<file path="src/rtl/serial_parallel_sync_ctrl_if.sv">
// Serial receive lane bundle: pin-sampler bit/realign in, framed byte stream and sync status out.
// master = the side that drives the serial bit; slave = the framing controller.
interface serial_parallel_sync_ctrl_if;
    logic       Data_in;
    logic       realign;
    logic [7:0] Data_out;
    logic       valid_out;
    logic       byte_strobe;
    logic       active;
    logic [1:0] state;

    modport master (
        output Data_in, realign,
        input  Data_out, valid_out, byte_strobe, active, state
    );

    modport slave (
        input  Data_in, realign,
        output Data_out, valid_out, byte_strobe, active, state
    );
endinterface

</file>
<file path="src/rtl/serial_parallel_sync_ctrl.sv">
// Comma hunt / byte-phase lock for the serial receive lane; emits qualified parallel bytes once locked.
// All outputs registered, updated on the deciding edge; no backpressure (free-running bit clock).
module serial_parallel_sync_ctrl #(
    parameter logic [7:0] COMMA      = 8'hBC,
    parameter logic [7:0] IDLE       = 8'h7C,
    parameter int         LOCK_COUNT = 4,
    parameter int         MAX_GAP    = 16
) (
    input  logic                         clk_32f,
    input  logic                         reset,
    serial_parallel_sync_ctrl_if.slave   bus
);

    typedef enum logic [1:0] {
        SEARCH = 2'd0,
        ALIGN  = 2'd1,
        LOCKED = 2'd2
    } state_e;

    state_e     state_q;
    logic [7:0] sr_q;
    logic [2:0] bit_cnt_q;
    logic [3:0] comma_cnt_q;
    logic [7:0] gap_cnt_q;
    logic [7:0] data_q;
    logic       valid_q;
    logic       strobe_q;

    // Byte completing at this edge, including the bit being sampled now.
    logic [7:0] win;
    logic       boundary;
    assign win      = {sr_q[6:0], bus.Data_in};
    assign boundary = (bit_cnt_q == 3'd7);

    always_ff @(posedge clk_32f or posedge reset) begin
        if (reset) begin
            state_q     <= SEARCH;
            sr_q        <= 8'h00;
            bit_cnt_q   <= 3'd0;
            comma_cnt_q <= 4'd0;
            gap_cnt_q   <= 8'd0;
            data_q      <= 8'h00;
            valid_q     <= 1'b0;
            strobe_q    <= 1'b0;
        end else begin
            sr_q     <= win;
            strobe_q <= 1'b0;
            if (bus.realign) begin
                state_q     <= SEARCH;
                bit_cnt_q   <= 3'd0;
                comma_cnt_q <= 4'd0;
                gap_cnt_q   <= 8'd0;
                valid_q     <= 1'b0;
            end else begin
                case (state_q)
                    SEARCH: begin
                        if (win == COMMA) begin
                            bit_cnt_q   <= 3'd0;
                            comma_cnt_q <= 4'd1;
                            state_q     <= ALIGN;
                        end
                    end
                    ALIGN: begin
                        bit_cnt_q <= bit_cnt_q + 3'd1;
                        if (boundary) begin
                            if (win != COMMA) begin
                                state_q     <= SEARCH;
                                comma_cnt_q <= 4'd0;
                            end else if (comma_cnt_q == 4'(LOCK_COUNT - 1)) begin
                                state_q   <= LOCKED;
                                gap_cnt_q <= 8'd0;
                            end else begin
                                comma_cnt_q <= comma_cnt_q + 4'd1;
                            end
                        end
                    end
                    LOCKED: begin
                        bit_cnt_q <= bit_cnt_q + 3'd1;
                        if (boundary) begin
                            if (win == COMMA || win == IDLE) begin
                                strobe_q  <= 1'b1;
                                data_q    <= win;
                                valid_q   <= 1'b0;
                                gap_cnt_q <= 8'd0;
                            end else if (gap_cnt_q < 8'(MAX_GAP)) begin
                                strobe_q  <= 1'b1;
                                data_q    <= win;
                                valid_q   <= 1'b1;
                                gap_cnt_q <= gap_cnt_q + 8'd1;
                            end else begin
                                // Too long without a comma/idle: treat as lost framing, re-hunt.
                                state_q     <= SEARCH;
                                valid_q     <= 1'b0;
                                bit_cnt_q   <= 3'd0;
                                comma_cnt_q <= 4'd0;
                                gap_cnt_q   <= 8'd0;
                            end
                        end
                    end
                    default: state_q <= SEARCH;
                endcase
            end
        end
    end

    assign bus.Data_out    = data_q;
    assign bus.valid_out   = valid_q;
    assign bus.byte_strobe = strobe_q;
    assign bus.active      = (state_q == LOCKED);
    assign bus.state       = state_q;

endmodule

</file>
<file path="src/flat_wrapper.sv">
// flat-port wrapper written by rule: the top's interface ports become plain ports
module serial_parallel_sync_ctrl_flat 
#(
    parameter logic [7:0] COMMA      = 8'hBC,
    parameter logic [7:0] IDLE       = 8'h7C,
    parameter int         LOCK_COUNT = 4,
    parameter int         MAX_GAP    = 16
)
  (clk_32f, reset, bus_Data_in, bus_realign, bus_Data_out, bus_valid_out, bus_byte_strobe, bus_active, bus_state);
  serial_parallel_sync_ctrl_if bus_i ();
  input  logic clk_32f;
  input  logic reset;
  input wire logic [$bits(bus_i.Data_in)-1:0] bus_Data_in;
  input wire logic [$bits(bus_i.realign)-1:0] bus_realign;
  output wire logic [$bits(bus_i.Data_out)-1:0] bus_Data_out;
  output wire logic [$bits(bus_i.valid_out)-1:0] bus_valid_out;
  output wire logic [$bits(bus_i.byte_strobe)-1:0] bus_byte_strobe;
  output wire logic [$bits(bus_i.active)-1:0] bus_active;
  output wire logic [$bits(bus_i.state)-1:0] bus_state;
  assign bus_i.Data_in = bus_Data_in;
  assign bus_i.realign = bus_realign;
  assign bus_Data_out = bus_i.Data_out;
  assign bus_valid_out = bus_i.valid_out;
  assign bus_byte_strobe = bus_i.byte_strobe;
  assign bus_active = bus_i.active;
  assign bus_state = bus_i.state;
  serial_parallel_sync_ctrl #(.COMMA(COMMA), .IDLE(IDLE), .LOCK_COUNT(LOCK_COUNT), .MAX_GAP(MAX_GAP)) u_core (.clk_32f(clk_32f), .reset(reset), .bus(bus_i));
endmodule
</file>
<file path="config.mk">
export PLATFORM = asap7
export DESIGN_NAME = serial_parallel_sync_ctrl_flat
export DESIGN_NICKNAME = d
export VERILOG_FILES = /design/src/rtl/serial_parallel_sync_ctrl_if.sv /design/src/rtl/serial_parallel_sync_ctrl.sv /design/src/flat_wrapper.sv
export SDC_FILE = /design/constraint.sdc
export NUM_CORES = 1
export LEC_CHECK = 0
export BUFFER_PORTS_ARGS = -buffer_cell BUFx2_ASAP7_75t_R
export CORE_MARGIN = 1.5
export CORE_UTILIZATION = 59
export CORNER = TC
export DETAILED_ROUTE_END_ITERATION = 6
export GPL_ROUTABILITY_DRIVEN = 0
export PLACE_DENSITY = 0.89
export REMOVE_ABC_BUFFERS = 1
export SLEW_MARGIN = 20
export SYNTH_ARGS = -nofsm -noshare
export SYNTH_HDL_FRONTEND = slang
export SYNTH_SLANG_ARGS = --single-unit
</file>
<file path="constraint.sdc">
# times in ps, capacitances in fF
create_clock -name clk_32f -period 340 [get_ports clk_32f]
set_clock_uncertainty 10 [all_clocks]
set_input_delay 17 -clock clk_32f [delete_from_list [all_inputs] [get_ports clk_32f]]
set_output_delay 17 -clock clk_32f [all_outputs]
set_load 1 [all_outputs]
</file>
======== After elaboration in Yosys (flattened, before gate mapping) ========
Index checks and enable logic that the tools add are counted.
operators by class
  $add $sub $neg .......................... 3
  magnitude comparators ................... 1
  eq/ne operators ......................... 16
  multiplexer cells ....................... 43
  bitwise logic cells ..................... 1
  reduce and logical (&&, ||, !) cells .... 13
operator list
  cell                   count
  $mux W8                9
  $mux W4                8
  $mux W2                8
  $pmux W8 S2            1
  $mux W3                5
  $ne A3 B2 Y1 const B   4
  $pmux W4 S3            1
  $mux W1                9
  $ne A3 B3 Y1 const B   3
  $pmux W3 S3            1
  $add A8 B1 Y8 const B  1
  $eq A8 B7 Y1 const B   1
  $eq A8 B8 Y1 const B   1
  $lt A8 B5 Y1 const B   1
  $ne A8 B8 Y1 const B   1
  $reduce_and A7 Y1      1
  $pmux W2 S3            1
  $reduce_and A6 Y1      1
  $reduce_bool A2 Y1     3
  $reduce_and A5 Y1      1
  $add A4 B1 Y4 const B  1
  $eq A4 B2 Y1 const B   1
  $ne A4 B2 Y1 const B   1
  $ne A4 B3 Y1 const B   1
  other kinds (11)       12
storage, ports and cells
  flip-flop bits (word level) ............. 34
  output and inout port bits .............. 13
  logic and storage cells ................. 85

======== Depth between registers and ports, before layout ========
Gate-level depths: netlist of run 1.
  depth in word-level cells ............... 6
  depth in mapped cells ................... 8

======== Worst setup path after synthesis of run 1 ========
No wires, ideal clock.
  kind .................................... register to register
  start ................................... register u_core.sr_q[4]
  end ..................................... register u_core.comma_cnt_q[3]
  setup time .............................. 18.7 ps
  arrival time ............................ 251.8 ps
  data required time ...................... 311.3 ps
  path slack .............................. 59.5 ps
  cell stages (with the launch flop) ...... 8
  buffers on the path ..................... 1
  cells stage by stage .................... DFFASRHQNx1 > OR2x2 > OR5x1 > AO21x2 > BUFx6f > NAND2x1 > OR3x1 > AO21x2
between the ends
  cells in the longest elaborated chain, start to end .. 5
ends and longest elaborated chain
  what                    RTL line                         source
  start, declared         serial_parallel_sync_ctrl.sv:21  logic [7:0] sr_q;
  start signal, assigned  serial_parallel_sync_ctrl.sv:46  sr_q <= win;
  $ne A8 B8 Y1            serial_parallel_sync_ctrl.sv:66  if (win != COMMA) begin
  $mux W4                 serial_parallel_sync_ctrl.sv:66
  $mux W4                 serial_parallel_sync_ctrl.sv:65  if (boundary) begin
  $pmux W4 S3             serial_parallel_sync_ctrl.sv:55  case (state_q)
  $mux W4                 serial_parallel_sync_ctrl.sv:48  if (bus.realign) begin
  end signal, assigned    serial_parallel_sync_ctrl.sv:73  comma_cnt_q <= comma_cnt_q + 4'd1;
  end, declared           serial_parallel_sync_ctrl.sv:23  logic [3:0] comma_cnt_q;
Parallel ways exist; a longest one is shown, timed or not. The select of a mux whose other input is x is not followed.
A chain may end at the register's enable or synchronous reset.

======== Final worst setup path of run 1 ========
  start ................................... register u_core.sr_q[6]
  end ..................................... register u_core.comma_cnt_q[1]
Same word-level chain as after synthesis.

==> qor.yml, run 1 <==
crit_required_ps: 365
ioPinCount: 17
design_area_sq_um: 29.2
netlist_instances: 175
critPathMaxFanout: 13
dp.final_hpwl_microns: 321
core.rowCount: 23
min_period_ps: 309
grt_pass1_wl_microns: 710
status: "complete, no violations"
design.die.area_sq_um: 89.5
area_growth_pct: 18.4
die_w_microns: 9.46
grt_util_all_layers_pct: 6.16
ys_warn_count: 1
tns_ps: 0
layout.nets: 233
wl_per_cell_microns: 1.52
holdWs_ps: 9.81
p_per_area_nw_per_um2: 5760
grt_max_degree: 32
rsz0062_at_grt: "false"
h-tree-depth: 2
via_count: 1702
firstDrtPassIters: 2
first_iter_violations: 27
synth.distinct_cells: 34
relSlewSlack_pct: 57.3
cts_root_buf: "BUFx2"
port-buffer-count: 16
vias_per_cell: 6.17
setup_viol: 0
slew_viol_final: 0
critPathKind: "register to register"
power_leakage_nw: 20.0
cts_buffers: 5
grt-ovfl-total: 0
path_clk_slew_ps: 30
insertion_delay_ps: 51
clk_path_buf_depth: 2
core_sq_um: 39.9
cap_violations: 0
max_freq_mhz: 3230
diodes: 0
nFillCells: 212
worst_pin_slew_ps: 137
holdBufCountCts: 3
post-route-period-util_pct: 90.9
min_path_type: "input port to register"
ir_drop_mv: 2.19
ctsResizeCount: 0
fp.dieH_microns: 9.46
layout_common_cells: "DFFASRHQNx1 (31), TIEHIx1 (31), BUFx2 (27)"
placed_cell_area_sq_um: 28.1
totalWireLength_microns: 419
drc_errors: 0
grt_pass1_vias: 1606
syn_area_per_cell_sq_um: 0.141
post-cts-setup-buffers: 0
critPathLaunchType: "register"
cp-end-kind: "register"
regArea_sq_um: 11.8
multiInputGateArea_sq_um: 10.8
initial_core_util_pct: 61.7
ys_ff_latch: 31
clkSinkCount: 31
synth_area_sq_um: 24.6
ys_seq_area_share_pct: 47.7
antenna_left: 0
drive_gt1_share_pct: 32.6
tritoncts: "built"
hold_viol_final: 0
cp.arrival_ps: 334
worst max-delay path: stages, from the launching register on:
cell and delay, ps:
DFFASRHQNx1 73, XNOR2x1 29, OR5x1 31, AO21x2 46, AND4x2 56, AND3x1 28
OR2x2 19
per-stage QoR:
| stage | cells | power (mW) | util (%) | setup WS, ps |
|---|---|---|---|---|
| final | 276 | 0.168 | 73.1 | 30.8 |
| after global placement | 263 | 0.100 | 70.3 | 43.9 |
| after CTS | 274 | 0.168 | 72.7 | 32.4 |
| after global routing | 276 | 0.174 | 73.1 | 22.1 |
| after floorplan | 200 | 0.0957 | - | 50.9 |
| after detailed placement | 263 | 0.100 | 70.3 | 37.8 |
per-layer routing:
layer	vias up	routed length, microns	global-route usage (%)
M5	0	8	1.67
M7	-	0	0
M6	0	0	0
M4	17	40	2.39
M3	106	223	12.7
M1	654	-	-
M2	925	147	13.1
where the power goes:
part,switching [mW],internal (mW)
Combinational,0.0132,0.00902
Sequential,0.00308,0.0740
Clock,0.0372,0.0314
Total,0.0535,0.114
path summary, 6_finish.rpt:
check | from | endpoint | slack [ps] | cells past startpoint
max in group asynchronous | reset | u_core.sr_q[6] | 269 | 4
min | bus_realign | u_core.bus.valid_out | 10 | 3
min in group asynchronous | reset | u_core.gap_cnt_q[2] | 11 | 4
min reg2reg | u_core.sr_q[0] | u_core.sr_q[1] | 44 | 1
max reg2reg | u_core.sr_q[6] | u_core.comma_cnt_q[1] | 31 | 6
max | u_core.sr_q[6] | u_core.comma_cnt_q[1] | 31 | 6
flip-flops by register name, summed over array words and instances (netlist names):
signal / flops
u_core.bit_cnt_q: 3
u_core.bus.Data_out: 8
u_core.sr_q: 7
u_core.bus.state: 2
u_core.comma_cnt_q: 4
u_core.bus.valid_out: 1
u_core.bus.byte_strobe: 1
u_core.gap_cnt_q: 5
Yosys cell counts (all sizes together):
library cell | number | area share, %
INV | 32 | 6.2
DFFASRHQN | 31 | 48
OR3 | 20 | 7.1
OA21 | 14 | 5.8
NAND2 | 11 | 3.9
AO21 | 9 | 3.4
AND3 | 8 | 2.9
NOR2 | 8 | 3.1
AND2 | 7 | 2.5
BUF | 5 | 2.0
OR2 | 5 | 1.8
AO32 | 3 | 1.4
AOI21 | 3 | 1.4
OAI22 | 3 | 1.8
AND4 | 2 | 0.89
AND5 | 2 | 1.7
OA211 | 2 | 0.95
OAI21 | 2 | 0.95
OR5 | 2 | 0.95
XNOR2 | 2 | 1.4
XOR2 | 2 | 1.3
OA31 | 1 | 0.89
TIEHI | 1 | 0.18
layout make-up:
| type | count | area share, % |
|---|---|---|
| inverter | 32 | 5.25 |
| clock buffer | 7 | 2.20 |
| multi-input combinational | 106 | 37.1 |
| sequential | 31 | 40.3 |
| clock inverter | 1 | 0.300 |
| timing repair buffer | 22 | 5.55 |
| tap | 46 | 4.60 |
| tie | 31 | 4.65 |
cells by family (layout without fill, tap and decap cells):
group                  Yosys count  count (layout)  synth area share [%]
flip-flops                      31              31                  47.7
other                            1              31                 0.178
AO/OA/AOI/OAI                   37              37                  16.6
AND/OR/NAND/NOR                 65              65                  24.7
XOR/XNOR                         4               4                  2.66
buffers and inverters           37              62                  8.11
Power figures use the tool's default switching activity.
==> run 2: changes to the inputs <==
--- a/config.mk
+++ b/config.mk
@@ -7,11 +7,11 @@
 export LEC_CHECK = 0
 export BUFFER_PORTS_ARGS = -buffer_cell BUFx2_ASAP7_75t_R
 export CORE_MARGIN = 1.5
-export CORE_UTILIZATION = 59
+export CORE_UTILIZATION = 55
 export CORNER = TC
 export DETAILED_ROUTE_END_ITERATION = 6
 export GPL_ROUTABILITY_DRIVEN = 0
-export PLACE_DENSITY = 0.89
+export PLACE_DENSITY = 0.84
 export REMOVE_ABC_BUFFERS = 1
 export SLEW_MARGIN = 20
 export SYNTH_ARGS = -nofsm -noshare
==> constraint.sdc (replaced) <==
# times in ps, capacitances in fF
create_clock -name clk_32f -period 316 [get_ports clk_32f]
set_clock_uncertainty 10 [all_clocks]
set_input_delay 15.8 -clock clk_32f [delete_from_list [all_inputs] [get_ports clk_32f]]
set_output_delay 15.8 -clock clk_32f [all_outputs]
set_load 1 [all_outputs]
==> run 2 against run 1 <==
  * Combinational power is 13% higher
  * Via count is 0.82% higher
  * Non-clock buffer count is 5 higher
  * Total power is 8.2% higher
  * First-iteration DRC count is 15% lower
  * Count of clock-buffer cells in the layout stayed put
  * Highest routed layer unchanged
==> qor.yml, run 2 (same netlist as run 1, synthesis figures left out) <==
status: "complete, no violations"
slew_viol_final: 0  # unchanged
wl_per_cell_microns: 1.43  # -5.5%
die_w_microns: 9.69  # +2.4%
area_growth_pct: 20.4
first_iter_violations: 23  # -15%
max_freq_mhz: 3270  # +1.1%
ioPinCount: 17  # unchanged
critPathMaxFanout: 13  # unchanged
hold_viol_final: 0  # unchanged
core.rowCount: 24  # +4.3%
tritoncts: "built"
placed_cell_area_sq_um: 28.5  # +1.8%
totalWireLength_microns: 406  # -3.1%
grt_util_all_layers_pct: 5.79  # -0.37 points
critPathKind: "register to register"
grt_pass1_wl_microns: 719  # +1.3%
drive_gt1_share_pct: 33.6  # +1.0 points
clkSinkCount: 31  # unchanged
cp-end-kind: "register"
fin_util_pct: 68.9  # -4.2 points
cts_buffers: 5  # unchanged
power_mw: 0.182  # +8.2%
crit_family: "simple AND/OR/NAND/NOR gates"
tns_ps: 0  # unchanged
worst_pin_slew_ps: 95.2  # -41.5 ps
firstDrtPassIters: 2  # unchanged
min_path_type: "input port to register"
drc_errors: 0  # unchanged
layout.nets: 238  # +2.1%
crit_slowest_cell: "DFFASRHQNx1"
dp.final_hpwl_microns: 312  # -2.8%
h-tree-depth: 2  # unchanged
insertion_delay_ps: 52  # about the same
post-cts-setup-buffers: 0  # unchanged
path_buf_inv: 0  # unchanged
dp.cells: 270  # +2.7%
crit_chain: "XNOR2x1 -> OR5x1 -> AO21x2 -> AND4x2 -> AND3x1 -> OR2x2"
cts_root_buf: "BUFx2"
path_clk_slew_ps: 31  # +2 ps
crit_required_ps: 341  # -24 ps
min_period_ps: 306  # -3.32 ps
cp.arrival_ps: 330  # -4 ps
nFillCells: 240  # +13%
via_count: 1716  # +0.82%
antenna_left: 0  # unchanged
max_stage_delay_ps: 72  # about the same
diodes: 0  # unchanged
core_sq_um: 43.0  # +7.9%
port-buffer-count: 16  # unchanged
design.die.area_sq_um: 93.9  # +4.9%
design_area_sq_um: 29.6  # +1.6%
clk_path_buf_depth: 2  # unchanged
largest_reg_flops: 8  # unchanged
grt_pass1_vias: 1632  # +1.6%
finalWorstSetupSlack_ps: 10.1  # -20.7 ps
rsz0062_at_grt: "false"
layout_common_cells: "DFFASRHQNx1 (31), TIEHIx1 (31), INVx1 (27), BUFx2 (27), OR3x1 (20)"
holdWs_ps: 5.74  # -4.07 ps
dp_worst_setup_slack_ps: 14.6  # -23.2 ps
fp.dieH_microns: 9.69  # +2.4%
post-route-period-util_pct: 96.8  # +5.9 points
critPathLaunchType: "register"
stdcell_count: 283  # +2.5%
relSlewSlack_pct: 70.3  # +13 points
vias_per_cell: 6.06  # -1.7%
p_per_area_nw_per_um2: 6130  # +6.4%
power_leakage_nw: 20.8  # +4.1%
initial_core_util_pct: 57.2  # -4.5 points
setup_viol: 0  # unchanged
grt-ovfl-total: 0  # unchanged
ir_drop_mv: 1.60  # -27%
grt_max_degree: 32  # unchanged
cap_violations: 0  # unchanged
==> run 2: changes by cell type in the layout (fill, tap and decap cells not counted) <==
cell / change
BUFx3: +5
INVx1: +1
INVx2: -1
==> run 2: final cells by class <==
class                           count  area [sq um]  share of cell area, %
Sequential cell                    31          11.8                   39.6
Multi-Input combinational cell    106          10.8                   36.5
Timing Repair Buffer               27          2.06                   6.94
Inverter                           32          1.52                   5.12
Tap cell                           48          1.40                   4.72
Tie cell                           31          1.36                   4.57
Clock buffer                        7         0.642                   2.16
Clock inverter                      1        0.0875                  0.295
==> run 2: final timing paths <==
path | start | end | slack (ps) | cells after the start
max | u_core.sr_q[5] | u_core.comma_cnt_q[1] | 10 | 6
min | bus_realign | u_core.bus.valid_out | 6 | 3
max reg2reg | u_core.sr_q[5] | u_core.comma_cnt_q[1] | 10 | 6
min reg2reg | u_core.sr_q[2] | u_core.sr_q[3] | 46 | 1
max in group asynchronous | reset | u_core.sr_q[0] | 249 | 5
min in group asynchronous | reset | u_core.gap_cnt_q[1] | 13 | 5
==> run 2: worst reg2reg max path, stage delays in order (launching register included) <==
cell	delay (ps)
DFFASRHQNx1	72
XNOR2x1	26
OR5x1	31
AO21x2	44
AND4x2	57
AND3x1	29
OR2x2	19
==> run 2: where the power goes <==
group	internal [mW]	total (mW)	leakage (nW)	switching [mW]
Clock	0.0338	0.0743	0.819	0.0405
Sequential	0.0796	0.0824	4.88	0.00285
Combinational	0.0104	0.0250	15.1	0.0145
Total	0.124	0.182	20.8	0.0579
==> run 2: repair_timing <==
| action | CTS | global route |
|---|---|---|
| gates resized for setup | 0 | 0 |
| hold buffers | 5 | 0 |
| setup endpoints to repair | 0 | 2 |
| hold endpoints to repair | 34 | 0 |
==> run 2: layer usage <==
layer | global-route usage [%] | wire, microns
M3 | 11.8 | 209
M5 | 2.21 | 14
M2 | 11.8 | 150
M6 | 0 | 0
M7 | 0 | 0
M4 | 2.47 | 31
==> run 3: changes to the inputs <==
--- a/config.mk
+++ b/config.mk
@@ -6,12 +6,14 @@
 export NUM_CORES = 1
 export LEC_CHECK = 0
 export BUFFER_PORTS_ARGS = -buffer_cell BUFx2_ASAP7_75t_R
+export CELL_PAD_IN_SITES_DETAIL_PLACEMENT = 1
+export CELL_PAD_IN_SITES_GLOBAL_PLACEMENT = 1
 export CORE_MARGIN = 1.5
-export CORE_UTILIZATION = 55
+export CORE_UTILIZATION = 47
 export CORNER = TC
 export DETAILED_ROUTE_END_ITERATION = 6
 export GPL_ROUTABILITY_DRIVEN = 0
-export PLACE_DENSITY = 0.84
+export PLACE_DENSITY = 0.9
 export REMOVE_ABC_BUFFERS = 1
 export SLEW_MARGIN = 20
 export SYNTH_ARGS = -nofsm -noshare
==> run 3 against run 2 <==
  * Sequential cell count unchanged
  * First-iteration DRC count is 22% higher
  * Critical path type unchanged
  * Wire length rose by 17%
  * Critical endpoint is now u_core.comma_cnt_q[2]
  * Register-to-register slack improved by 9.7 ps
==> qor.yml, run 3 (same netlist as run 1, synthesis figures left out) <==
status: "complete, no violations"
fin_util_pct: 59.1  # -9.8 points
diodes: 0  # unchanged
layout.nets: 240  # +0.84%
p_int_mw: 0.112  # -9.6%
placed_cell_area_sq_um: 28.7  # +0.41%
dp.final_hpwl_microns: 368  # +18%
grt_pass1_vias: 1684  # +3.2%
ioPinCount: 17  # unchanged
nFillCells: 371  # +55%
insertion_delay_ps: 52  # about the same
wl_per_cell_microns: 1.65  # +15%
path_clk_slew_ps: 33  # +2 ps
die_w_microns: 10.2  # +5.6%
fp.dieH_microns: 10.2  # +5.6%
critPathLaunchType: "register"
tns_ps: 0  # unchanged
drc_errors: 0  # unchanged
crit_slowest_cell: "DFFASRHQNx1"
cts_root_buf: "BUFx2"
vias_per_cell: 6.01  # -0.93%
cts_buffers: 5  # unchanged
clk_path_buf_depth: 2  # unchanged
min_period_ps: 296  # -9.68 ps
antenna_left: 0  # unchanged
core_sq_um: 50.4  # +17%
setup_viol: 0  # unchanged
cp.arrival_ps: 322  # -9 ps
ir_drop_mv: 1.36  # -15%
power_leakage_nw: 20.9  # +0.27%
via_count: 1736  # +1.2%
p_seq_share_pct: 48.1  # +2.7 points
slew_viol_final: 0  # unchanged
crit_required_ps: 341  # about the same
h-tree-depth: 2  # unchanged
grt_max_degree: 20  # -38%
net-switching-power_mw: 0.0598  # +3.2%
design.die.area_sq_um: 105  # +12%
hold_viol_final: 0  # unchanged
drive_gt1_share_pct: 34.2  # +0.56 points
firstDrtPassIters: 4  # +2
cp-end-kind: "register"
grt-ovfl-total: 0  # unchanged
layout_common_cells: "DFFASRHQNx1 (31), TIEHIx1 (31), INVx1 (27), BUFx2 (27), OR3x1 (20)"
ff2ff_path_depth: 6  # unchanged
post-route-period-util_pct: 93.7  # -3.1 points
rsz0062_at_grt: "false"
share_comb_of_total_power_pct: 14.9  # +1.2 points
totalWireLength_microns: 476  # +17%
port-buffer-count: 16  # unchanged
max_freq_mhz: 3380  # +3.3%
area_growth_pct: 21.0
max_stage_delay_ps: 74  # +2 ps
clockPowerShare_pct: 37.0  # -3.9 points
power_switching_share_pct: 34.8  # +2.9 points
worst_pin_slew_ps: 113  # +17.5 ps
p_per_area_nw_per_um2: 5760  # -6.0%
crit_chain: "XNOR2x1 -> OR5x1 -> AO21x2 -> AND4x2 -> AND3x1 -> OR2x2"
grt_pass1_wl_microns: 767  # +6.7%
initial_core_util_pct: 48.8  # -8.4 points
relSlewSlack_pct: 64.8  # -5.5 points
min_path_type: "input port to async pin"
tritoncts: "built"
holdWs_ps: 6.26  # +0.525 ps
largest_reg_flops: 8  # unchanged
cap_violations: 0  # unchanged
clkSinkCount: 31  # unchanged
power_mw: 0.172  # -5.5%
design_area_sq_um: 29.8  # +0.49%
critPathKind: "register to register"
critPathMaxFanout: 6  # -7
grt_util_all_layers_pct: 5.89  # +0.099 points
core.rowCount: 26  # +8.3%
first_iter_violations: 28  # +22%
run 3: changes by cell type in the layout (fill, tap and decap cells not counted):
cell / delta
BUFx3: +2
INVx3: +2
BUFx10: -1
INVx4: -1
run 3: critical path, delay by kind of cell (launching register included):
kind	cells	cell delay (ps)
xor gates and xnor gates	1	28
and+or+nand+nor	4	130
AOI/OAI and AO/OA	1	35
DFF	1	74
run 3: cell type report:
| type | instances | area, sq um | share of cell area, % |
|---|---|---|---|
| tie cells | 31 | 1.36 | 4.55 |
| inverters | 32 | 1.52 | 5.09 |
| clock inverters | 2 | 0.146 | 0.489 |
| multi-input cells | 106 | 10.8 | 36.4 |
| well taps | 52 | 1.52 | 5.09 |
| repair buffers | 29 | 2.23 | 7.49 |
| clock buffers | 6 | 0.437 | 1.47 |
| flip-flops and latches | 31 | 11.8 | 39.5 |
run 3: worst paths after layout:
kind,startpoint,endpoint,slack (ps)
max in group asynchronous,reset,u_core.comma_cnt_q[0],200
setup reg to reg,u_core.sr_q[6],u_core.comma_cnt_q[2],20
hold / removal,reset,u_core.gap_cnt_q[2],6
hold reg to reg,u_core.sr_q[3],u_core.sr_q[4],41
min in group clk_32f,bus_realign,u_core.bus.state[1],7
setup / recovery,u_core.sr_q[6],u_core.comma_cnt_q[2],20
run 3: through the flow:
step,cells,worst slack [ps]
CTS,287,5.81
detailed placement,274,14.0
global placement,274,18.8
global route,289,12.3
finish,289,19.8
floorplan,200,26.9
run 3: repair_timing:
item	CTS	global route
setup endpoints to repair	0	2
hold buffers	5	0
gates resized for setup	0	0
hold endpoints to repair	15	0
setup buffers	0	2
run 3: metal layers:
layer  vias to the layer above  part of all wire [%]  global-route usage [%]  routed length (microns)
M3                          68                    55                    12.9                      261
M5                           0                   2.1                    1.77                       10
M1                         668                     -                       -                        -
M2                         982                    37                    11.8                      177
M4                          18                   5.7                    2.07                       27
M6                           0                     0                       0                        0
M7                           -                     0                       0                        0
run 3: power groups by stage:
stage | sequential, mW | clock (mW) | combinational, mW
floorplan | 0.0851 | 0 | 0.0179
global placement | 0.0848 | 0 | 0.0239
detailed placement | 0.0850 | 0 | 0.0242
CTS | 0.0825 | 0.0638 | 0.0253
global route | 0.0827 | 0.0673 | 0.0272
finish | 0.0825 | 0.0636 | 0.0256
